This design was run with modified .lib files in place of the original ASAP7 PDK's. Gate delays, capacitances and power were changed (see the excerpt below), so these are not the results of the original ASAP7. The PDK's .lef, .gds and wire RC files are unchanged.

### src/rtl/sum_decomposer_if.sv
// ============================================================================
// Module   : sum_decomposer_if
// Purpose  : Result-path bundle for sum_decomposer (input handshake, output
//            handshake and counters).
// Revision : 1.0 - initial release
// ============================================================================
`default_nettype none

interface sum_decomposer_if #(
    parameter int WIDTH = 8
);
    logic             in_valid;
    logic             in_ready;
    logic [WIDTH:0]   sum;
    logic [WIDTH-1:0] operand_a;
    logic             out_valid;
    logic             out_ready;
    logic [WIDTH-1:0] operand_b;
    logic             range_err;
    logic [15:0]      txn_count;
    logic [15:0]      err_count;

    modport master (
        output in_valid,
        output sum,
        output operand_a,
        output out_ready,
        input  in_ready,
        input  out_valid,
        input  operand_b,
        input  range_err,
        input  txn_count,
        input  err_count
    );

    modport slave (
        input  in_valid,
        input  sum,
        input  operand_a,
        input  out_ready,
        output in_ready,
        output out_valid,
        output operand_b,
        output range_err,
        output txn_count,
        output err_count
    );
endinterface

`default_nettype wire

### src/rtl/sum_decomposer.sv
// ============================================================================
// Module   : sum_decomposer
// Purpose  : Recovers B = sum - A from an adder result, flags unreachable sums,
//            buffers results through one compute stage and a small FIFO.
// Revision : 1.0 - initial release
// ============================================================================
`default_nettype none

module sum_decomposer #(
    parameter int WIDTH = 8,
    parameter int DEPTH = 4
) (
    input  logic            clk,
    input  logic            rst_n,
    sum_decomposer_if.slave bus
);
    localparam int PTR_W = $clog2(DEPTH);
    localparam int CNT_W = PTR_W + 1;
    localparam int OCC_W = CNT_W + 1;

    typedef logic [WIDTH:0] entry_t;  // {range_err, operand_b}

    logic [WIDTH+1:0] diff;
    logic             diff_err;
    logic [OCC_W-1:0] occupancy;
    logic             accept;
    logic             push;
    logic             pop;
    logic             in_ready;
    logic             out_valid;

    logic             s1_valid_q, s1_valid_d;
    entry_t           s1_entry_q, s1_entry_d;
    entry_t           mem_q [DEPTH];
    entry_t           mem_d [DEPTH];
    logic [PTR_W-1:0] wr_ptr_q, wr_ptr_d;
    logic [PTR_W-1:0] rd_ptr_q, rd_ptr_d;
    logic [CNT_W-1:0] fifo_count_q, fifo_count_d;
    logic [15:0]      txn_count_q, txn_count_d;
    logic [15:0]      err_count_q, err_count_d;

    // Two extra bits: the top one is the sign, the next marks B >= 2^WIDTH.
    assign diff      = {1'b0, bus.sum} - {2'b00, bus.operand_a};
    assign diff_err  = |diff[WIDTH+1:WIDTH];

    // Occupancy counts the in-flight S1 entry so its FIFO slot is reserved.
    assign occupancy = {1'b0, fifo_count_q} + {{CNT_W{1'b0}}, s1_valid_q};
    assign in_ready  = occupancy < OCC_W'(DEPTH);
    assign out_valid = fifo_count_q != '0;
    assign accept    = bus.in_valid && in_ready;
    assign push      = s1_valid_q;
    assign pop       = out_valid && bus.out_ready;

    always_comb begin
        s1_valid_d   = accept;
        s1_entry_d   = s1_entry_q;
        mem_d        = mem_q;
        wr_ptr_d     = wr_ptr_q;
        rd_ptr_d     = rd_ptr_q;
        fifo_count_d = fifo_count_q;
        txn_count_d  = txn_count_q;
        err_count_d  = err_count_q;

        if (accept) begin
            s1_entry_d = {diff_err, diff[WIDTH-1:0]};
            if (txn_count_q != 16'hFFFF) txn_count_d = txn_count_q + 16'd1;
            if (diff_err && (err_count_q != 16'hFFFF)) err_count_d = err_count_q + 16'd1;
        end

        if (push) begin
            mem_d[wr_ptr_q] = s1_entry_q;
            wr_ptr_d        = wr_ptr_q + PTR_W'(1);
        end
        if (pop) begin
            rd_ptr_d = rd_ptr_q + PTR_W'(1);
        end

        case ({push, pop})
            2'b10:   fifo_count_d = fifo_count_q + CNT_W'(1);
            2'b01:   fifo_count_d = fifo_count_q - CNT_W'(1);
            default: fifo_count_d = fifo_count_q;
        endcase
    end

    always_ff @(posedge clk or negedge rst_n) begin
        if (!rst_n) begin
            s1_valid_q   <= 1'b0;
            s1_entry_q   <= '0;
            mem_q        <= '{default: '0};
            wr_ptr_q     <= '0;
            rd_ptr_q     <= '0;
            fifo_count_q <= '0;
            txn_count_q  <= '0;
            err_count_q  <= '0;
        end else begin
            s1_valid_q   <= s1_valid_d;
            s1_entry_q   <= s1_entry_d;
            mem_q        <= mem_d;
            wr_ptr_q     <= wr_ptr_d;
            rd_ptr_q     <= rd_ptr_d;
            fifo_count_q <= fifo_count_d;
            txn_count_q  <= txn_count_d;
            err_count_q  <= err_count_d;
        end
    end

    // Head data is forced to zero while the FIFO is empty.
    assign bus.in_ready  = in_ready;
    assign bus.out_valid = out_valid;
    assign bus.operand_b = out_valid ? mem_q[rd_ptr_q][WIDTH-1:0] : '0;
    assign bus.range_err = out_valid ? mem_q[rd_ptr_q][WIDTH] : 1'b0;
    assign bus.txn_count = txn_count_q;
    assign bus.err_count = err_count_q;

endmodule

`default_nettype wire

### src/flat_wrapper.sv
// flat-port wrapper written by rule: the top's interface ports become plain ports
module sum_decomposer_flat 
#(
    parameter int WIDTH = 8,
    parameter int DEPTH = 4
)
  (clk, rst_n, bus_in_valid, bus_sum, bus_operand_a, bus_out_ready, bus_in_ready, bus_out_valid, bus_operand_b, bus_range_err, bus_txn_count, bus_err_count);
  sum_decomposer_if #(.WIDTH(WIDTH)) bus_i ();
  input  logic clk;
  input  logic rst_n;
  input wire logic [$bits(bus_i.in_valid)-1:0] bus_in_valid;
  input wire logic [$bits(bus_i.sum)-1:0] bus_sum;
  input wire logic [$bits(bus_i.operand_a)-1:0] bus_operand_a;
  input wire logic [$bits(bus_i.out_ready)-1:0] bus_out_ready;
  output wire logic [$bits(bus_i.in_ready)-1:0] bus_in_ready;
  output wire logic [$bits(bus_i.out_valid)-1:0] bus_out_valid;
  output wire logic [$bits(bus_i.operand_b)-1:0] bus_operand_b;
  output wire logic [$bits(bus_i.range_err)-1:0] bus_range_err;
  output wire logic [$bits(bus_i.txn_count)-1:0] bus_txn_count;
  output wire logic [$bits(bus_i.err_count)-1:0] bus_err_count;
  assign bus_i.in_valid = bus_in_valid;
  assign bus_i.sum = bus_sum;
  assign bus_i.operand_a = bus_operand_a;
  assign bus_i.out_ready = bus_out_ready;
  assign bus_in_ready = bus_i.in_ready;
  assign bus_out_valid = bus_i.out_valid;
  assign bus_operand_b = bus_i.operand_b;
  assign bus_range_err = bus_i.range_err;
  assign bus_txn_count = bus_i.txn_count;
  assign bus_err_count = bus_i.err_count;
  sum_decomposer #(.WIDTH(WIDTH), .DEPTH(DEPTH)) u_core (.clk(clk), .rst_n(rst_n), .bus(bus_i));
endmodule
### config.mk
export PLATFORM = asap7
export DESIGN_NAME = sum_decomposer_flat
export DESIGN_NICKNAME = d
export VERILOG_FILES = /design/src/rtl/sum_decomposer_if.sv /design/src/rtl/sum_decomposer.sv /design/src/flat_wrapper.sv
export SDC_FILE = /design/constraint.sdc
export NUM_CORES = 1
export LEC_CHECK = 0
export ABC_AREA = 1
export BUFFER_PORTS_ARGS = -buffer_cell BUFx2_ASAP7_75t_R
export CAP_MARGIN = 20
export CORE_MARGIN = 3
export CORE_UTILIZATION = 53
export CORNER = TC
export CTS_CLUSTER_SIZE = 24
export DETAILED_ROUTE_END_ITERATION = 10
export HOLD_SLACK_MARGIN = 15.0
export PLACE_DENSITY = 0.75
export SYNTH_ARGS = -nofsm -noshare
export SYNTH_HDL_FRONTEND = slang
export SYNTH_SLANG_ARGS = --single-unit
export TC_NLDM_LIB_FILES = /design/modified/asap7sc7p5t_AO_RVT_TT_nldm_211120.lib /design/modified/asap7sc7p5t_INVBUF_RVT_TT_nldm_220122.lib /design/modified/asap7sc7p5t_OA_RVT_TT_nldm_211120.lib /design/modified/asap7sc7p5t_SIMPLE_RVT_TT_nldm_211120.lib /design/modified/asap7sc7p5t_SEQ_RVT_TT_nldm_220123.lib
### constraint.sdc
# times in ps, capacitances in fF
create_clock -name clk -period 940 [get_ports clk]
set_input_delay 47 -clock clk [delete_from_list [all_inputs] [get_ports clk]]
set_output_delay 47 -clock clk [all_outputs]
set_load 2 [all_outputs]
### asap7_excerpts/config.mk
# From asap7/config.mk (excerpt)
# The design's config.mk overrides what is set with ?=.
export DONT_USE_CELLS          = *x1p*_ASAP7* *xp*_ASAP7*
export DONT_USE_CELLS          += SDF* ICG*
export PLACE_DENSITY ?= 0.60
export MIN_ROUTING_LAYER       ?= M2
export MIN_CLK_ROUTING_LAYER   ?= M4
export MAX_ROUTING_LAYER       ?= M7
### asap7_excerpts/tech.lef
# From asap7/lef/asap7_tech_1x_201209.lef (excerpt)
LAYER M2
  TYPE ROUTING ;
  DIRECTION HORIZONTAL ;
  WIDTH 0.018 ;
  PITCH 0.045 0.036 ;
END M2
LAYER M3
  TYPE ROUTING ;
  DIRECTION VERTICAL ;
  PITCH 0.036 ;
  WIDTH 0.018 ;
END M3
LAYER M4
  TYPE ROUTING ;
  DIRECTION HORIZONTAL ;
  PITCH 0.048 ;
  WIDTH 0.024 ;
END M4
LAYER M5
  TYPE ROUTING ;
  DIRECTION VERTICAL ;
  PITCH 0.048 ;
  WIDTH 0.024 ;
END M5
LAYER M6
  TYPE ROUTING ;
  DIRECTION HORIZONTAL ;
  PITCH 0.064 ;
  WIDTH 0.032 ;
END M6
LAYER M7
  TYPE ROUTING ;
  DIRECTION VERTICAL ;
  PITCH 0.064 ;
  WIDTH 0.032 ;
  TYPE ROUTING ;
  DIRECTION VERTICAL ;
END M7
# From asap7/lef/asap7sc7p5t_28_R_1x_220121a.lef (excerpt)
SITE asap7sc7p5t
  CLASS CORE ;
  SIZE 0.054 BY 0.270 ;
END asap7sc7p5t
### asap7_excerpts/setRC.tcl
# From asap7/setRC.tcl (excerpt)
# Resistance in kohm and capacitance in fF, per um of wire. Final timing uses extracted values instead.
set_layer_rc -layer M2 -resistance 4.62311E-02 -capacitance 1.84542E-01
set_layer_rc -layer M3 -resistance 3.63251E-02 -capacitance 1.53955E-01
set_layer_rc -layer M4 -resistance 2.03083E-02 -capacitance 1.89434E-01
set_layer_rc -layer M5 -resistance 1.93005E-02 -capacitance 1.71593E-01
set_layer_rc -layer M6 -resistance 1.18619E-02 -capacitance 1.76146E-01
set_layer_rc -layer M7 -resistance 1.25311E-02 -capacitance 1.47030E-01
set_wire_rc -signal -resistance 3.23151E-02 -capacitance 1.73323E-01
set_wire_rc -clock -resistance 5.13971E-02 -capacitance 1.44549E-01
### asap7_excerpts/modified/cells.lib
/* modified .lib (not the original values) */
/* Excerpt of the modified library that the flow read. It holds, for a selection of cell families,
   the type with the most total area after synthesis of run 1. Some cells of the worst setup path
   after layout of run 1 are included. Some of that path's arcs have their delay table, with only
   the index points near the path's slews and loads. Further tables are examples, with their first
   few index points only. Units and nominal conditions, the same in each file, are given once. Other
   cells, attributes and tables are omitted. */
/* /design/modified/asap7sc7p5t_AO_RVT_TT_nldm_211120.lib (modified) */
library (asap7sc7p5t_AO_RVT_TT_nldm_211120) {
  delay_model : table_lookup;
  capacitive_load_unit (1,ff);
  leakage_power_unit : "1pW";
  time_unit : "1ps";
  voltage_unit : "1V";
  nom_voltage : 0.7;
  lu_table_template (delay_template_7x7_x1) {
    variable_1 : input_net_transition;
    variable_2 : total_output_net_capacitance;
  }
  cell (AO21x1_ASAP7_75t_R) {
    area : 0.08748;
    leakage_power () {
      value : 98.2797;
    }
    pin (Y) {
      direction : output;
      function : "(A1 * A2) + (B)";
      max_capacitance : 46.08;
      timing () {
        related_pin : "A1";
        timing_sense : positive_unate;
        timing_type : combinational;
        cell_fall (delay_template_7x7_x1) {
          index_1 ("160, 320");
          index_2 ("1.44, 2.88");
          values ( \
            "64.7978, 71.8893", \
            "84.3058, 91.8599" \
          );
        }
      }
    }
    pin (A1) {
      direction : input;
      capacitance : 0.722832;
    }
    pin (A2) {
      direction : input;
      capacitance : 0.741026;
    }
    pin (B) {
      direction : input;
      capacitance : 0.741958;
    }
  }
  cell (AOI21x1_ASAP7_75t_R) {
    area : 0.11664;
    pin (Y) {
      direction : output;
      function : "(!A1 * !B) + (!A2 * !B)";
      max_capacitance : 23.04;
      timing () {
        related_pin : "A1";
        timing_sense : negative_unate;
        timing_type : combinational;
        cell_rise (delay_template_7x7_x1) {
          index_1 ("20, 40");
          index_2 ("0.36, 0.72, 1.44");
          values ( \
            "14.3039, 16.6146, 20.7773", \
            "17.6707, 20.4972, 25.4478" \
          );
        }
      }
    }
    pin (A1) {
      direction : input;
      capacitance : 1.44628;
    }
    pin (A2) {
      direction : input;
      capacitance : 1.25228;
    }
    pin (B) {
      direction : input;
      capacitance : 1.47468;
    }
  }
}
/* /design/modified/asap7sc7p5t_INVBUF_RVT_TT_nldm_220122.lib (modified) */
library (asap7sc7p5t_INVBUF_RVT_TT_nldm_211120) {
  lu_table_template (delay_template_7x7_x1) {
    variable_1 : input_net_transition;
    variable_2 : total_output_net_capacitance;
  }
  cell (BUFx2_ASAP7_75t_R) {
    area : 0.0729;
    leakage_power () {
      value : 107.777;
    }
    pin (Y) {
      direction : output;
      function : "A";
      max_capacitance : 92.16;
      timing () {
        related_pin : "A";
        timing_sense : positive_unate;
        timing_type : combinational;
        cell_rise (delay_template_7x7_x1) {
          index_1 ("20, 40, 80");
          index_2 ("1.44, 2.88");
          values ( \
            "30.4245, 34.9556", \
            "37.8519, 42.5248", \
            "47.9164, 52.7286" \
          );
        }
      }
    }
    pin (A) {
      direction : input;
      capacitance : 0.518251;
    }
  }
  cell (INVx1_ASAP7_75t_R) {
    area : 0.04374;
    leakage_power () {
      value : 26.091;
    }
    pin (Y) {
      direction : output;
      function : "!A";
      max_capacitance : 46.08;
      timing () {
        related_pin : "A";
        timing_sense : negative_unate;
        timing_type : combinational;
        cell_fall (delay_template_7x7_x1) {
          index_1 ("80, 160, 320");
          index_2 ("5.76, 11.52, 23.04");
          values ( \
            "53.7424, 77.5613, 119.88", \
            "72.6503, 105.027, 153.32", \
            "97.2743, 142.133, 207.968" \
          );
        }
      }
    }
    pin (A) {
      direction : input;
      capacitance : 0.613729;
    }
  }
}
/* /design/modified/asap7sc7p5t_OA_RVT_TT_nldm_211120.lib (modified) */
library (asap7sc7p5t_OA_RVT_TT_nldm_211120) {
  lu_table_template (delay_template_7x7_x1) {
    variable_1 : input_net_transition;
    variable_2 : total_output_net_capacitance;
  }
  power_lut_template (power_template_7x7_x1) {
    variable_1 : input_transition_time;
    variable_2 : total_output_net_capacitance;
  }
  cell (OAI21x1_ASAP7_75t_R) {
    area : 0.11664;
    leakage_power () {
      value : 105.064;
    }
    pin (Y) {
      direction : output;
      function : "(!A1 * !A2) + (!B)";
      max_capacitance : 46.08;
      timing () {
        related_pin : "A1";
        timing_sense : negative_unate;
        timing_type : combinational;
        cell_rise (delay_template_7x7_x1) {
          index_1 ("5, 10, 20");
          index_2 ("0.72, 1.44");
          values ( \
            "9.60839, 12.2587", \
            "11.0192, 13.6961", \
            "13.9455, 16.7614" \
          );
        }
      }
      internal_power () {
        related_pin : "B";
        when : "(!A1 * A2)";
        rise_power (power_template_7x7_x1) {
          index_1 ("5, 10, 20");
          index_2 ("0.72, 1.44, 2.88");
          values ( \
            "0.380818, 0.384908, 0.39148", \
            "0.369725, 0.377133, 0.379826", \
            "0.364905, 0.36707, 0.37561" \
          );
        }
      }
    }
    pin (A1) {
      direction : input;
      capacitance : 1.30151;
    }
    pin (A2) {
      direction : input;
      capacitance : 1.11442;
    }
    pin (B) {
      direction : input;
      capacitance : 1.46331;
    }
  }
}
/* /design/modified/asap7sc7p5t_SIMPLE_RVT_TT_nldm_211120.lib (modified) */
library (asap7sc7p5t_SIMPLE_RVT_TT_nldm_211120) {
  lu_table_template (delay_template_7x7_x1) {
    variable_1 : input_net_transition;
    variable_2 : total_output_net_capacitance;
  }
  power_lut_template (power_template_7x7_x1) {
    variable_1 : input_transition_time;
    variable_2 : total_output_net_capacitance;
  }
  cell (AND2x2_ASAP7_75t_R) {
    area : 0.08748;
    leakage_power () {
      value : 91.3695;
    }
    pin (Y) {
      direction : output;
      function : "(A * B)";
      max_capacitance : 92.16;
      timing () {
        related_pin : "A";
        timing_sense : positive_unate;
        timing_type : combinational;
        cell_rise (delay_template_7x7_x1) {
          index_1 ("5, 10, 20");
          index_2 ("1.44, 2.88");
          values ( \
            "27.6665, 32.7681", \
            "29.391, 34.4773", \
            "32.6779, 37.7554" \
          );
        }
      }
    }
    pin (A) {
      direction : input;
      capacitance : 0.65249;
    }
    pin (B) {
      direction : input;
      capacitance : 0.710535;
    }
  }
  cell (FAx1_ASAP7_75t_R) {
    area : 0.20412;
    leakage_power () {
      value : 129.435;
    }
    pin (CON) {
      direction : output;
      function : "(!A * !B) + (!A * !CI) + (!B * !CI)";
      max_capacitance : 46.08;
      timing () {
        related_pin : "A";
        timing_sense : negative_unate;
        timing_type : combinational;
        cell_rise (delay_template_7x7_x1) {
          index_1 ("5, 10");
          index_2 ("0.72, 1.44, 2.88");
          values ( \
            "31.4755, 40.7087, 59.0741", \
            "34.0973, 43.4186, 61.7615" \
          );
        }
      }
    }
    pin (SN) {
      direction : output;
      function : "(A * B * !CI) + (A * !B * CI) + (!A * B * CI) + (!A * !B * !CI)";
      max_capacitance : 46.08;
    }
    pin (A) {
      direction : input;
      capacitance : 2.55774;
    }
    pin (B) {
      direction : input;
      capacitance : 2.79539;
    }
    pin (CI) {
      direction : input;
      capacitance : 2.09224;
    }
  }
  cell (NAND2x1_ASAP7_75t_R) {
    area : 0.08748;
    leakage_power () {
      value : 43.793;
    }
    pin (Y) {
      direction : output;
      function : "(!A) + (!B)";
      max_capacitance : 46.08;
      timing () {
        related_pin : "A";
        timing_sense : negative_unate;
        timing_type : combinational;
        cell_rise (delay_template_7x7_x1) {
          index_1 ("5, 10");
          index_2 ("0.72, 1.44");
          values ( \
            "10.1696, 13.0745", \
            "11.8506, 14.8509" \
          );
        }
      }
      internal_power () {
        related_pin : "B";
        rise_power (power_template_7x7_x1) {
          index_1 ("5, 10, 20");
          index_2 ("0.72, 1.44, 2.88");
          values ( \
            "0.304415, 0.316525, 0.326332", \
            "0.292439, 0.301927, 0.312901", \
            "0.280592, 0.287811, 0.298746" \
          );
        }
      }
    }
    pin (A) {
      direction : input;
      capacitance : 1.21793;
    }
    pin (B) {
      direction : input;
      capacitance : 1.21811;
    }
  }
  cell (NOR2x1_ASAP7_75t_R) {
    area : 0.08748;
    leakage_power () {
      value : 62.3677;
    }
    pin (Y) {
      direction : output;
      function : "(!A * !B)";
      max_capacitance : 46.08;
      timing () {
        related_pin : "A";
        timing_sense : negative_unate;
        timing_type : combinational;
        cell_rise (delay_template_7x7_x1) {
          index_1 ("5, 10, 20");
          index_2 ("0.72, 1.44, 2.88");
          values ( \
            "13.7693, 17.9317, 26.1318", \
            "16, 20.1953, 28.438", \
            "19.5418, 24.2101, 32.497" \
          );
        }
      }
    }
    pin (A) {
      direction : input;
      capacitance : 1.30177;
    }
    pin (B) {
      direction : input;
      capacitance : 1.32233;
    }
  }
  cell (OR3x1_ASAP7_75t_R) {
    area : 0.08748;
    leakage_power () {
      value : 55.3204;
    }
    pin (Y) {
      direction : output;
      function : "(A) + (B) + (C)";
      max_capacitance : 46.08;
      timing () {
        related_pin : "A";
        timing_sense : positive_unate;
        timing_type : combinational;
        cell_rise (delay_template_7x7_x1) {
          index_1 ("5, 10");
          index_2 ("0.72, 1.44");
          values ( \
            "21.9528, 27.0022", \
            "24.7177, 29.7576" \
          );
        }
      }
    }
    pin (A) {
      direction : input;
      capacitance : 0.715726;
    }
    pin (B) {
      direction : input;
      capacitance : 0.669205;
    }
    pin (C) {
      direction : input;
      capacitance : 0.669551;
    }
  }
  cell (TIEHIx1_ASAP7_75t_R) {
    area : 0.04374;
    leakage_power () {
      value : 0.5261;
    }
    pin (H) {
      direction : output;
      function : "1";
    }
  }
  cell (XOR2x2_ASAP7_75t_R) {
    area : 0.16038;
    leakage_power () {
      value : 98.1109;
    }
    pin (Y) {
      direction : output;
      function : "(A * !B) + (!A * B)";
      max_capacitance : 92.16;
      timing () {
        related_pin : "A";
        timing_sense : positive_unate;
        timing_type : combinational;
        when : "!B";
        cell_rise (delay_template_7x7_x1) {
          index_1 ("5, 10, 20");
          index_2 ("1.44, 2.88");
          values ( \
            "32.0283, 37.4601", \
            "33.7055, 39.1337", \
            "36.8155, 42.2183" \
          );
        }
      }
    }
    pin (A) {
      direction : input;
      capacitance : 0.948462;
    }
    pin (B) {
      direction : input;
      capacitance : 1.00119;
    }
  }
}
/* /design/modified/asap7sc7p5t_SEQ_RVT_TT_nldm_220123.lib (modified) */
library (asap7sc7p5t_SEQ_RVT_TT_nldm_220123) {
  lu_table_template (delay_template_7x7) {
    variable_1 : input_net_transition;
    variable_2 : total_output_net_capacitance;
  }
  power_lut_template (passive_power_template_7x1) {
    variable_1 : input_transition_time;
  }
  cell (DFFASRHQNx1_ASAP7_75t_R) {
    area : 0.37908;
    leakage_power () {
      value : 227.958;
    }
    pin (QN) {
      direction : output;
      function : "IQN";
      max_capacitance : 46.08;
      timing () {
        related_pin : "CLK";
        timing_sense : non_unate;
        timing_type : rising_edge;
        cell_rise (delay_template_7x7) {
          index_1 ("20, 40, 80");
          index_2 ("11.52, 23.04");
          values ( \
            "145.385, 206.82", \
            "152.827, 214.472", \
            "163.44, 225.045" \
          );
        }
      }
    }
    pin (CLK) {
      direction : input;
      capacitance : 0.624914;
      internal_power () {
        when : "(!D * !RESETN * !SETN * !QN)";
        rise_power (passive_power_template_7x1) {
          index_1 ("5, 10, 20");
          values ( \
            "0.371149, 0.36711, 0.360327" \
          );
        }
      }
    }
    pin (D) {
      direction : input;
      capacitance : 0.758267;
    }
    pin (RESETN) {
      direction : input;
      capacitance : 0.998717;
    }
    pin (SETN) {
      direction : input;
      capacitance : 1.45726;
    }
    ff (IQN,IQNN) {
      clear : "!SETN";
      clocked_on : "CLK";
      next_state : "!D";
      preset : "!RESETN";
    }
  }
}
# results with the modified .lib
### After elaboration in Yosys (flattened, before gate mapping)

Cells that the tools add are included.

* output and inout port bits: 43
* flip-flop bits (word level): 85
* word-level logic and storage cells: 47

* multiplexer cells: 9
* $add $sub $neg: 8
* reductions and logical operators: 9
* bitwise logic cells: 2
* magnitude comparators: 4
* equality and inequality tests: 4

Operators by type and width (number)
* 36-bit bitwise mux: 1
* 16-bit by 1-bit adder with 16-bit output (second input constant): 2
* 16-bit inequality test (second input constant): 2
* 9-bit two-way mux: 3
* 9-bit binary-select mux with 2-bit select: 1
* 9-bit demux with 2-bit select: 1
* 9-bit by 8-bit subtractor with 10-bit output: 1
* 8-bit two-way mux: 1
* 3-bit greater-or-equal comparator (second input constant): 2
* 2-bit inverter with 3-bit output: 2
* 3-bit case mux with 2 select lines: 1
* 2-bit by 1-bit adder with 2-bit output (second input constant): 2
* 3-bit by 1-bit adder with 4-bit output: 1
* 1-bit logical AND: 4
* 4-bit by 3-bit less-than comparator with 1-bit output (second input constant): 1
* 2-bit AND reduction: 2
* 3-bit by 1-bit adder with 3-bit output (second input constant): 1
* 3-bit by 1-bit less-than comparator with 1-bit output (second input constant): 1
* 3-bit nonzero test: 1
* 3-bit by 1-bit subtractor with 3-bit output (second input constant): 1
* 2-bit by 1-bit equality test with 1-bit output (second input constant): 1
* 2-bit equality test (second input constant): 1
* 2-bit nonzero test: 1
* 2-bit OR reduction: 1
* 1-bit two-way mux: 1

### Logic depth before layout (Yosys ltp)

Gate-level depths: netlist of run 1.

* depth after elaboration: 6
* mapped depth: 13

### Worst setup path after synthesis of run 1

OpenSTA, ideal clock, no wires.

* kind: input to register
* start: input port bus_operand_a[0]
* end: register u_core.err_count_q[1], in the netlist u_core.bus.err_count[1]
* path buffers: 1
* arrival time: 388.3 ps
* cell stages on the path: 13
* setup slack: 516.1 ps
* setup time: 35.6 ps
* path through: INVx1 > OR2x2 > INVx1 > FAx1 > INVx1 > AOI21x1 > OAI21x1 > OAI21x1 > NAND2x1 > NAND2x1 > NAND2x1 > BUFx6f > OAI21x1

* longest elaborated chain between the ends: 4

RTL lines
* start, declared: RTL line flat_wrapper.sv:13 `input wire logic [$bits(bus_i.operand_a)-1:0] bus_operand_a;`
* 9-bit by 8-bit subtractor with 10-bit output: RTL line sum_decomposer.sv:43 `assign diff = {1'b0, bus.sum} - {2'b00, bus.operand_a};`
* 2-bit OR reduction: RTL line sum_decomposer.sv:44 `assign diff_err = |diff[WIDTH+1:WIDTH];`
* 1-bit logical AND: RTL line sum_decomposer.sv:67 `if (diff_err && (err_count_q != 16'hFFFF)) err_count_d = err_count_q + 16'd1;`
* 2-bit AND reduction (no line)
* end signal, assigned: RTL line sum_decomposer.sv:103 `err_count_q <= err_count_d;`
* end, declared: RTL line sum_decomposer.sv:40 `logic [15:0] err_count_q, err_count_d;`

Every way passes these cells.
A chain may end at the register's enable or synchronous reset.

### Worst setup path in the final report of run 1

* start: register u_core.rd_ptr_q[1]
* end: output port bus_operand_b[4]

* longest elaborated chain between the ends: 5

RTL lines
* start, declared: RTL line sum_decomposer.sv:37 `logic [PTR_W-1:0] rd_ptr_q, rd_ptr_d;`
* start signal, assigned: RTL line sum_decomposer.sv:100 `rd_ptr_q <= rd_ptr_d;`
* 2-bit inverter with 3-bit output (implied by the code): RTL line sum_decomposer.sv:110 `assign bus.operand_b = out_valid ? mem_q[rd_ptr_q][WIDTH-1:0] : '0;`
* 9-bit binary-select mux with 2-bit select: RTL line sum_decomposer.sv:110
* 9-bit two-way mux (implied by the code) (2 in a row): RTL line sum_decomposer.sv:110
* 8-bit two-way mux: RTL line sum_decomposer.sv:110
* end, declared: RTL line flat_wrapper.sv:17 `output wire logic [$bits(bus_i.operand_b)-1:0] bus_operand_b;`

Every way passes these cells. The select of a mux whose other input is x is not followed.

### The excerpt's cells in the synthesized netlist of run 1

Cells by type
* DFFASRHQNx1: number 85, area of all instances 32.222 µm²
* NAND2x1: number 118, area of all instances 10.323 µm²
* OAI21x1: number 53, area of all instances 6.182 µm²
* XOR2x2: number 25, area of all instances 4.010 µm²
* INVx1: number 87, area of all instances 3.805 µm²
* AO21x1: number 42, area of all instances 3.674 µm²
* NOR2x1: number 19, area of all instances 1.662 µm²
* AOI21x1: number 12, area of all instances 1.400 µm²
* BUFx2: number 16, area of all instances 1.166 µm²
* OR3x1: number 5, area of all instances 0.437 µm²
* AND2x2: number 4, area of all instances 0.350 µm²
* FAx1: number 1, area of all instances 0.204 µm²
* TIEHIx1: number 1, area of all instances 0.044 µm²
* other types (18): number 91, area of all instances 10.731 µm²
* total: number 559, area of all instances 76.210 µm²

### Slew, load and delay along the final worst setup path of run 1

Extracted parasitics: loads include the wires, and delays are computed at the effective capacitance, not at the whole load.

* kind: register to output
* launch clock arrival: 92.8 ps

Arcs
* DFFASRHQNx1: timing arc CLK to QN, edges rise to rise, wire delay to the input 0.0 ps, slew at the input 39.0 ps, fanout 19, output load 16.42 fF, cell delay 177.4 ps
* INVx1: timing arc A to Y, edges rise to fall, wire delay to the input 2.9 ps, slew at the input 214.5 ps, fanout 19, output load 16.80 fF, cell delay 141.2 ps
* AO21x1: timing arc A1 to Y, edges fall to fall, wire delay to the input 2.0 ps, slew at the input 186.2 ps, fanout 1, output load 1.84 fF, cell delay 69.9 ps
* AOI21x1: timing arc A1 to Y, edges fall to rise, wire delay to the input 0.2 ps, slew at the input 26.4 ps, fanout 1, output load 0.57 fF, cell delay 16.8 ps
* BUFx2: timing arc A to Y, edges rise to rise, wire delay to the input 0.0 ps, slew at the input 40.9 ps, fanout 1, output load 2.32 fF, cell delay 40.8 ps

* arrival time: 544.5 ps
* data required time: 893.0 ps
* setup slack: 348.5 ps

# results with the modified .lib
==> results.cfg, run 1 <==
[power_and_ir_drop]
swShare_pct = 37.2
pwr-share-clk_pct = 10.5
power.switching_uw = 233
pwr-share-comb_pct = 47.3
p_per_area_nw_per_um2 = 7130
ir_drop_mv = 1.98
internal-power_uw = 393
leakage_uw = 0.0401
pwr-share-seq_pct = 42.2

[placement]
place_hpwl_um = 1100
dpl_cell_area_um2 = 85.7
gp_congestion = 0.539
io_buffers = 63
dp_cells = 778

[detailed_routing]
wire_per_inst_um = 1.75
routed_wl_um = 1410
remaining_drc_errors = 0
wl_m3_um = 699
wl_m2_um = 505
drt_first_pass_iters = 2
viasPerCell = 6.22
m4_length_um = 161
via_count = 4993
drt_iter0_markers = 85
postRouteAntennaNets = 0

[logic_synthesis]
synth_fa_ha_area_share_pct = 0.268
synth_compound_area_share_pct = 21.8
ys_ff_latch = 85
synth-simple-area-share_pct = 21.6
synth_warnings = 1
netlist_instances = 559
synth_cell_type_count = 31
postSynthAreaPerCell_um2 = 0.136
synth-xor-area-share_pct = 6.10
synth_area_um2 = 76.2
synth_comb_area_leader = compound AO/OA/AOI/OAI gates
synthFlopType = DFFASRHQNx1
async_flop_share_pct = 100
yosysSeqAreaShare_pct = 42.3

[cts]
cts_tree = done
clock_latency_ps = 94
post-cts-setup-buffers = 0
htreeDepth = 3
cts_root_buf = BUFx4
clockBufferDepth = 2
holdBufCountCts = 10
cts.sinks = 85
clk_transition_reported_paths_ps = 39
cts_buffers = 9

[die]
rows = 43
core_area_um2 = 139
ioPinCount = 64
die_w_um = 18.0
initial_core_util_pct = 55.0
dieHeight_um = 18.0
dieArea_um2 = 324

[timing]
grt_setup_unrepaired = no
period_needed_ps = 591
worst_pin_slew_ps = 265
finalCritPeriodShare_pct = 62.9
finalSetupViolations = 0
worst_hold_slack_ps = 22.3
clock.fmax_ghz = 1.69
fin_skew_ps = 6.98
maxSlewHeadroom_pct = 17.2
finalMaxSlewViolations = 0
finalHoldViolations = 0
setup_tns_ps = 0

[worst_setup_path]
critPathRequiredTime_ps = 893
cp_num_cells = 4
critPathTopFamily = buffers and inverters
crit_start = u_core.rd_ptr_q[1]$_DFFE_PN0P_
reg2reg_to = u_core.bus.err_count[6]$_DFFE_PN0P_
cp_cell_sequence = INVx1 > AO21x1 > AOI21x1 > BUFx2
worstPathArrival_ps = 544
critPathKind = reg2out
critPathSlowestCell = DFFASRHQNx1
cp_max_fo = 19
crit_path_max_incr_delay_ps = 177
r2r_setup_slack_ps = 486
cp-end-kind = primary output
endpoint = bus_operand_b[4]
r2r-start = u_core.bus.err_count[0]$_DFFE_PN0P_
cp-start-kind = flip-flop
r2r_cells = 9
cp.buffers_inverters = 2

[global_routing]
grt_usage_pct = 5.37
grt_start_max_net_pins = 51
gr-total-overflow = 0
grt_pass1_vias = 4778
grt_first_pass_wirelength_um = 2290

[run]
max_cap_viol_count = 0

[layout]
final_cells = 803
fillerInstances = 798
drive_gt1_share_pct = 26.5
antenna_cells = 0
area_delta_synth_final_pct = 15.2
finalInstanceArea_um2 = 87.8
fin_util_pct = 63.4
finalNetCount = 735

[run_status]
status = complete, no violations

[min_path]
holdPathStages = 6
min-delay-path-class = in2reg
flip-flops by register name, indices dropped and copies added (netlist names):
name                  cells
u_core.mem_q             36
u_core.bus.err_count     16
u_core.push               1
u_core.wr_ptr_q           2
u_core.s1_entry_q         9
u_core.rd_ptr_q           2
u_core.bus.txn_count     16
u_core.fifo_count_q       3
kinds of logic after synthesis:
logic type                 count (synthesis)
and+or+nand+nor                          172
AOI/OAI and AO/OA                        157
other                                      1
buffers and inverters                    114
DFF                                       85
adders and majority gates                  1
xor gates and xnor gates                  29
cells in the final DEF (no fill, tap or decap), drive strengths merged:
| master | netlist | layout |
|---|---|---|
| TIEHI | 1 | 85 |
| DFFASRHQN | 85 | 85 |
| XOR2 | 25 | 25 |
| AND3 | 3 | 3 |
| AND2 | 4 | 4 |
| NOR3 | 1 | 1 |
| OA31 | 1 | 1 |
| NAND3 | 12 | 12 |
| BUF | 19 | 87 |
| OAI21 | 53 | 53 |
| AO21 | 42 | 42 |
| NAND2 | 121 | 121 |
| OA21 | 46 | 46 |
| OR2 | 4 | 4 |
| AND4 | 1 | 1 |
| AO22 | 1 | 1 |
| FA | 1 | 1 |
| OR3 | 5 | 5 |
| INV | 95 | 101 |
| OAI22 | 2 | 2 |
| AOI21 | 12 | 12 |
| XNOR2 | 4 | 4 |
| NOR2 | 21 | 21 |
final cells by class:
class                           instances  area (µm²)  share of cell area, %
Clock buffer                            9       0.919                   1.05
Clock inverter                          6       0.335                  0.382
Inverter                               95        4.34                   4.95
Multi-Input combinational cell        359        37.9                   43.1
Sequential cell                        85        32.2                   36.7
Tap cell                               86        2.51                   2.86
Tie cell                               85        3.72                   4.23
Timing Repair Buffer                   78        5.89                   6.71
layer usage:
metal | vias up | share of wire [%] | GRT usage, %
M1 | 1968 | - | -
M2 | 2732 | 36 | 11.1
M3 | 248 | 50 | 11.0
M4 | 45 | 11 | 2.69
M5 | 0 | 2.9 | 1.34
M6 | 0 | 0 | 0
M7 | - | 0 | 0
worst min-delay path by stage:
stage | from | endpoint | slack, ps
5_1_grt | bus_operand_a[2] | u_core.s1_entry_q[2]$_DFFE_PN0P_ | 21
3_5_place_dp | u_core.bus.err_count[15]$_DFFE_PN0P_ | u_core.bus.err_count[15]$_DFFE_PN0P_ | 74
6_report | bus_sum[7] | u_core.s1_entry_q[7]$_DFFE_PN0P_ | 22
2_1_floorplan | rst_n | u_core.bus.err_count[0]$_DFFE_PN0P_ | 19
4_1_cts | bus_sum[7] | u_core.s1_entry_q[7]$_DFFE_PN0P_ | 20
3_3_place_gp | u_core.bus.err_count[15]$_DFFE_PN0P_ | u_core.bus.err_count[15]$_DFFE_PN0P_ | 72
tightest hold or removal path: cells and delay by family:
| kind | cells | cell delay [ps] |
|---|---|---|
| simple gates | 3 | 42 |
| buf+inv | 1 | 23 |
| compound gates | 2 | 30 |
power groups by stage:
stage | clock network, µW | registers (µW) | logic, µW
3_5_place_dp | 0 | 270 | 296
5_1_grt | 69.1 | 267 | 311
2_1_floorplan | 0 | 257 | 259
4_1_cts | 66.2 | 264 | 299
3_3_place_gp | 0 | 269 | 293
6_report | 65.4 | 264 | 296
synthesized netlist by cell type (2+ instances only):
cell         count  area, µm²
NAND2x1        118       10.3
INVx1           87       3.81
DFFASRHQNx1     85       32.2
OAI21x1         53       6.18
OA21x2          46       4.69
AO21x1          42       3.67
XOR2x2          25       4.01
NOR2x1          19       1.66
BUFx2           16       1.17
AOI21x1         12       1.40
NAND3x1         11       1.76
INVx2            5      0.292
OR3x1            5      0.437
AND2x2           4      0.350
OR2x2            4      0.350
XNOR2x2          4      0.642
AND3x1           3      0.262
NAND2x2          3      0.437
BUFx6f           2      0.292
INVx4            2      0.175
NOR2x2           2      0.292
OAI22x1          2      0.292
metrics by stage:
stage	power, µW	worst slack (ps)
after detailed placement	566	459
final	626	349
after floorplan	517	516
after global routing	647	324
after CTS	630	347
after global placement	562	469
No activity file was read; power rests on OpenSTA's default activity.
==> run 2: changes to the inputs <==
ABC_AREA = 0   (was 1)
clock period = 553 ps   (was 940 ps; I/O delays follow)
# results with the modified .lib
==> run 2 against run 1 <==
  * Via count decreased by 8.5%
  * First-iteration DRC count down 19%
  * Sequential power rose by 65%
  * Combinational power up 50%
  * Critical endpoint is now u_core.bus.err_count[8]$_DFFE_PN0P_
==> results.cfg, run 2 <==
[logic_synthesis]
async_flop_share_pct = 100
synth_fa_ha_area_share_pct = 1.43
synth_comb_area_leader = simple AND/OR/NAND/NOR gates
synth_most_common_cell = DFFASRHQNx1
synth-xor-area-share_pct = 10.2
synth_common_cells = DFFASRHQNx1 (85), INVx1 (73), NAND2x1 (37)
synth_warnings = 1
ys_top_cells_by_area = DFFASRHQNx1 (47%), XNOR2x2 (6.7%), NAND2x1 (4.7%), INVx1 (4.6%), AOI21x1 (4.5%)
postSynthAreaPerCell_um2 = 0.147
yosysSeqAreaShare_pct = 46.5
ys_ff_latch = 85
synth_compound_area_share_pct = 15.5
synth_area_leader_cell = DFFASRHQNx1
synth_top_area_share_pct = 46.5
synthFlopType = DFFASRHQNx1
synth_cell_type_count = 35
synth_area_um2 = 69.2
netlist_instances = 471
synth-simple-area-share_pct = 19.4

[timing]
finalCritPeriodShare_pct = 99.6
fin_ws_ps = 2.20
finalSetupViolations = 0
finalMaxSlewViolations = 0
finalHoldViolations = 0
fin_skew_ps = 7.29
worst_pin_slew_ps = 253
grt_setup_unrepaired = yes
period_needed_ps = 551
clock.fmax_ghz = 1.82
maxSlewHeadroom_pct = 20.8
worst_hold_slack_ps = 19.2

[worst_setup_path]
r2r_cells = 7
critPathRequiredTime_ps = 621
crit_path_max_incr_delay_ps = 92
cp-end-kind = flip-flop
critPathKind = reg2reg
r2r_setup_slack_ps = 2
critPathTopFamily = simple AND/OR/NAND/NOR gates
cp-start-kind = flip-flop
r2r-start = u_core.bus.err_count[1]$_DFFE_PN0P_
cp.buffers_inverters = 1
cp_cell_sequence = OR4x2 > OR4x2 > OR5x1 > OR3x2 > BUFx6f > AND4x2 > XNOR2x1
cp_max_fo = 6
critPathSlowestCell = DFFASRHQNx1
worstPathArrival_ps = 619
crit_top_cell = OR4x2
reg2reg_to = u_core.bus.err_count[8]$_DFFE_PN0P_

[global_routing]
grt_pass1_vias = 4357
grt_start_max_net_pins = 53
grt_usage_pct = 5.58
grt_first_pass_wirelength_um = 2200
gr-total-overflow = 0

[detailed_routing]
postRouteAntennaNets = 0
routed_wl_um = 1370
wl_m2_um = 482
wl_m3_um = 650
via_count = 4571
m4_length_um = 196
remaining_drc_errors = 0
viasPerCell = 6.21
drt_iter0_markers = 69
drt_first_pass_iters = 3
wire_per_inst_um = 1.86

[placement]
place_hpwl_um = 1030
dp_cells = 703
io_buffers = 63
gp_congestion = 0.513
detailedPlace.worstSlack_ps = -19.0
dpl_cell_area_um2 = 80.5

[run_status]
status = complete, no violations

[cts]
cts_tree = done
cts.sinks = 85
cts_buffers = 9
clock_latency_ps = 94
clk_transition_reported_paths_ps = 41
clockBufferDepth = 2
htreeDepth = 3
cts_root_buf = BUFx4

[power_and_ir_drop]
ir_drop_mv = 3.69
p_per_area_nw_per_um2 = 12000
leakage_uw = 0.0424

[min_path]
min-delay-path-class = in2reg
min_to = u_core.s1_entry_q[7]$_DFFE_PN0P_
holdPathStages = 4
holdCritStartpoint = bus_sum[5]

[layout]
top_register = u_core.mem_q
drive_gt1_share_pct = 38.2
largest_reg_flops = 36
finalNetCount = 672
area_delta_synth_final_pct = 20.6
antenna_cells = 0
final_cell_mix = DFFASRHQNx1 (85), TIEHIx1 (85), BUFx2 (77)
finalInstanceArea_um2 = 83.5
final_cells = 736

[die]
core_area_um2 = 126
ioPinCount = 64
die_w_um = 17.4
dieArea_um2 = 304
rows = 41
dieHeight_um = 17.4
initial_core_util_pct = 54.9

[run]
max_cap_viol_count = 0
run 2: changes by cell type after synthesis, moves of 15 or more:
cell and delta:
XNOR2x2 +25, AND3x1 +15, OAI21x1 -44, XOR2x2 -22, OA21x2 -22, AO21x1 -32
NAND2x1 -81, AOI21x1 +15, OA211x2 +21, AND2x2 +24
run 2: worst max path at each step:
stage,startpoint,to,slack (ps),cells past startpoint
final,u_core.bus.err_count[1]$_DFFE_PN0P_,u_core.bus.err_count[8]$_DFFE_PN0P_,2,7
after global routing,u_core.bus.err_count[0]$_DFFE_PN0P_,u_core.bus.err_count[8]$_DFFE_PN0P_,-8,7
after CTS,u_core.bus.err_count[0]$_DFFE_PN0P_,u_core.bus.err_count[8]$_DFFE_PN0P_,-2,7
after detailed placement,u_core.bus.err_count[3]$_DFFE_PN0P_,u_core.bus.err_count[1]$_DFFE_PN0P_,-19,7
after global placement,u_core.bus.err_count[3]$_DFFE_PN0P_,u_core.bus.err_count[1]$_DFFE_PN0P_,-9,7
after floorplan,u_core.bus.err_count[2]$_DFFE_PN0P_,u_core.bus.err_count[1]$_DFFE_PN0P_,-25,7
run 2: per-layer routing:
layer	vias to the layer above	part of all wire, %	GRT usage [%]
M5	0	2.8	1.65
M4	41	14	3.31
M1	1795	-	-
M7	-	0	0
M2	2494	35	11.5
M3	241	48	10.9
M6	0	0	0
run 2: logic make-up (layout without fill, tap and decap cells):
logic type	after synthesis	count (layout)
adder cells (fa/ha/maj)	7	7
AND/OR/NAND/NOR	146	146
other	1	85
XOR/XNOR	43	43
AO/OA/AOI/OAI	96	96
flip-flops	85	85
buffers and inverters	93	192
run 2: per-stage QoR:
stage | TNS, ps | util (%) | total power (µW)
4_1_cts | -4.67 | 66.1 | 1010
3_5_place_dp | -146 | 63.8 | 890
6_report | 0 | 66.2 | 998
5_1_grt | -50.4 | 66.2 | 1030
3_3_place_gp | -49.1 | 63.8 | 885
2_1_floorplan | -290 | - | 799
run 2: power by group:
group	switching, µW	leakage [µW]	internal [µW]
clock network	75.4	0.00109	43.0
registers	66.8	0.0125	368
logic	210	0.0288	234
run 2: layout make-up:
type | count | area, µm²
clock inverters | 6 | 0.656
repair buffers | 104 | 8.16
flip-flops and latches | 85 | 32.2
well taps | 82 | 2.39
tie cells | 85 | 3.72
fillers | 709 | 42.6
multi-input cells | 292 | 32.2
inverters | 73 | 3.19
clock buffers | 9 | 0.919
run 2: worst min-delay path, cell delays in order:
cell     delay, ps
BUFx2           29
MAJx2           47
NAND3x1         10
AND3x1          24
run 2: what timing repair did:
item                                   4_1_cts  5_1_grt
setup endpoints to repair                   13       13
setup buffers                                1        2
pin swaps                                    5        4
endpoints found under the hold margin       40        0
hold buffers                                15        0
resized for setup                            2        0
==> run 3: changes to the inputs <==
==> constraint.sdc (replaced) <==
# times in ps, capacitances in fF
create_clock -name clk -period 700 [get_ports clk]
set_input_delay 140 -clock clk [delete_from_list [all_inputs] [get_ports clk]]
set_output_delay 140 -clock clk [all_outputs]
set_load 2 [all_outputs]
# results with the modified .lib
==> run 3 against run 2 <==
  * Non-clock buffer count decreased by 36
  * Total power decreased by 22%
  * Critical endpoint is now u_core.bus.err_count[9]$_DFFE_PN0P_
  * Largest cell class unchanged
  * Clock power decreased by 21%
  * First-iteration DRC count increased by 72%
  * Routed wire length decreased by 5.0%
  * Critical path depth decreased by 1
  * Critical path type unchanged
  * Global-route usage decreased by 0.29 points
  * Via count decreased by 0.53%
  * Count of clock-buffer cells in the layout unchanged
  * Core utilization decreased by 2.6 points
  * Sequential power decreased by 19%
  * Clock skew decreased by 0.11 ps
==> results.cfg, run 3 (same netlist as run 2, synthesis figures left out) <==
[run_status]
status = complete, no violations

[worst_setup_path]
r2r_setup_slack_ps = 57
crit_path_max_incr_delay_ps = 109
cp-end-kind = flip-flop
critPathRequiredTime_ps = 772
cp_cell_sequence = OR4x2 > OR4x2 > OR5x1 > OR3x2 > AND5x1 > XNOR2x2
cp_max_fo = 14
worstPathArrival_ps = 715
cp.buffers_inverters = 0
critPathTopFamily = simple AND/OR/NAND/NOR gates
critPathSlowestCell = OR3x2
reg2reg_to = u_core.bus.err_count[9]$_DFFE_PN0P_
r2r_cells = 6
critPathKind = reg2reg
r2r-start = u_core.bus.err_count[1]$_DFFE_PN0P_
cp-start-kind = flip-flop
crit_top_cell = OR4x2

[detailed_routing]
postRouteAntennaNets = 0
drt_iter0_markers = 119
m4_length_um = 209
drt_first_pass_iters = 4
viasPerCell = 6.49
wire_per_inst_um = 1.85
wl_m2_um = 454
via_count = 4547
wl_m3_um = 598
routed_wl_um = 1300
remaining_drc_errors = 0

[timing]
finalSetupViolations = 0
setup_tns_ps = 0
period_needed_ps = 643
worst_pin_slew_ps = 224
finalCritPeriodShare_pct = 91.8
fin_skew_ps = 7.18
grt_setup_unrepaired = no
clock.fmax_ghz = 1.56
maxSlewHeadroom_pct = 29.9
finalHoldViolations = 0
finalMaxSlewViolations = 0

[power_and_ir_drop]
power.switching_uw = 275
ir_drop_mv = 2.67
pwr-share-comb_pct = 42.4
swShare_pct = 35.6
leakage_uw = 0.0384
internal-power_uw = 499
pwr-share-clk_pct = 12.0
p_per_area_nw_per_um2 = 9650
pwr-share-seq_pct = 45.6

[die]
core_area_um2 = 126
dieHeight_um = 17.4
die_w_um = 17.4
rows = 41
initial_core_util_pct = 54.9
ioPinCount = 64
dieArea_um2 = 304

[layout]
top_register = u_core.mem_q
area_delta_synth_final_pct = 16.0
drive_gt1_share_pct = 34.7
fillerInstances = 671
multi_input_area_um2 = 32.2
fin_util_pct = 63.6
finalNetCount = 636
final_cell_mix = DFFASRHQNx1 (85), TIEHIx1 (85), INVx1 (74)
antenna_cells = 0
largest_reg_flops = 36
seq_area_um2 = 32.2

[placement]
io_buffers = 63
gp_congestion = 0.512
place_hpwl_um = 1000

[cts]
holdBufCountCts = 0
cts_resized = 0
clock_latency_ps = 95
cts_tree = done
htreeDepth = 3
clockBufferDepth = 2
cts_buffers = 9
cts_root_buf = BUFx4
post-cts-setup-buffers = 0
cts.sinks = 85
clk_transition_reported_paths_ps = 41

[global_routing]
grt_pass1_vias = 4109
grt_start_max_net_pins = 45
grt_first_pass_wirelength_um = 2080
gr-total-overflow = 0
grt_usage_pct = 5.29

[run]
max_cap_viol_count = 0

[min_path]
min-delay-path-class = in2async
[run 3: changes by cell type in the layout (fill, tap and decap cells not counted)]
cell	previous run	this run
INVx2	1	4
CKINVDCx5p33	1	0
INVx4	1	0
INVx5	0	2
BUFx6f	3	1
INVx3	2	0
BUFx3	23	4
BUFx2	77	62
[run 3: routing by layer]
metal  global-route usage [%]  share of wire, %
M2                       11.1                35
M3                       9.74                46
M4                       3.80                16
M5                       1.39               2.8
M6                          0                 0
M7                          0                 0
[run 3: metrics by stage]
step	hold WS (ps)	cell area [µm²]	cells	worst slack (ps)	power [µW]
after floorplan	75.7	72.9	555	100	631
after global placement	79.8	78.9	685	76.6	688
after detailed placement	80.8	78.9	685	68.4	693
after CTS	72.9	80.3	701	62.9	780
after global routing	67.4	80.3	701	50.5	803
final	68.5	80.3	701	57.3	774
[run 3: how the worst max path moves through the flow]
stage | start | endpoint | slack [ps] | cells past startpoint
detailed placement | u_core.bus.err_count[3]$_DFFE_PN0P_ | u_core.bus.err_count[9]$_DFFE_PN0P_ | 68 | 6
floorplan | bus_sum[0] | u_core.bus.err_count[8]$_DFFE_PN0P_ | 100 | 10
global placement | u_core.bus.err_count[1]$_DFFE_PN0P_ | u_core.bus.err_count[9]$_DFFE_PN0P_ | 77 | 6
CTS | u_core.bus.err_count[1]$_DFFE_PN0P_ | u_core.bus.err_count[9]$_DFFE_PN0P_ | 63 | 6
global route | u_core.bus.err_count[1]$_DFFE_PN0P_ | u_core.bus.err_count[9]$_DFFE_PN0P_ | 50 | 6
finish | u_core.bus.err_count[1]$_DFFE_PN0P_ | u_core.bus.err_count[9]$_DFFE_PN0P_ | 57 | 6
[run 3: worst reg2reg max path, delay by kind of cell (launching register included)]
family,cells,stage delay (ps)
simple gates,5,471
flops,1,107
xor+xnor,1,43
[run 3: power by group through the flow]
stage,Sequential (µW),Clock [µW],Combinational [µW]
6_report,353,92.9,328
5_1_grt,358,98.6,346
3_5_place_dp,361,0,332
4_1_cts,354,94.4,332
2_1_floorplan,346,0,286
3_3_place_gp,360,0,328
[run 3: layout make-up]
cell class	instances	area share, %
Clock buffer	9	1.14
Clock inverter	7	0.599
Inverter	73	3.98
Multi-Input combinational cell	292	40.2
Sequential cell	85	40.1
Tap cell	82	2.98
Tie cell	85	4.63
Timing Repair Buffer	68	6.37
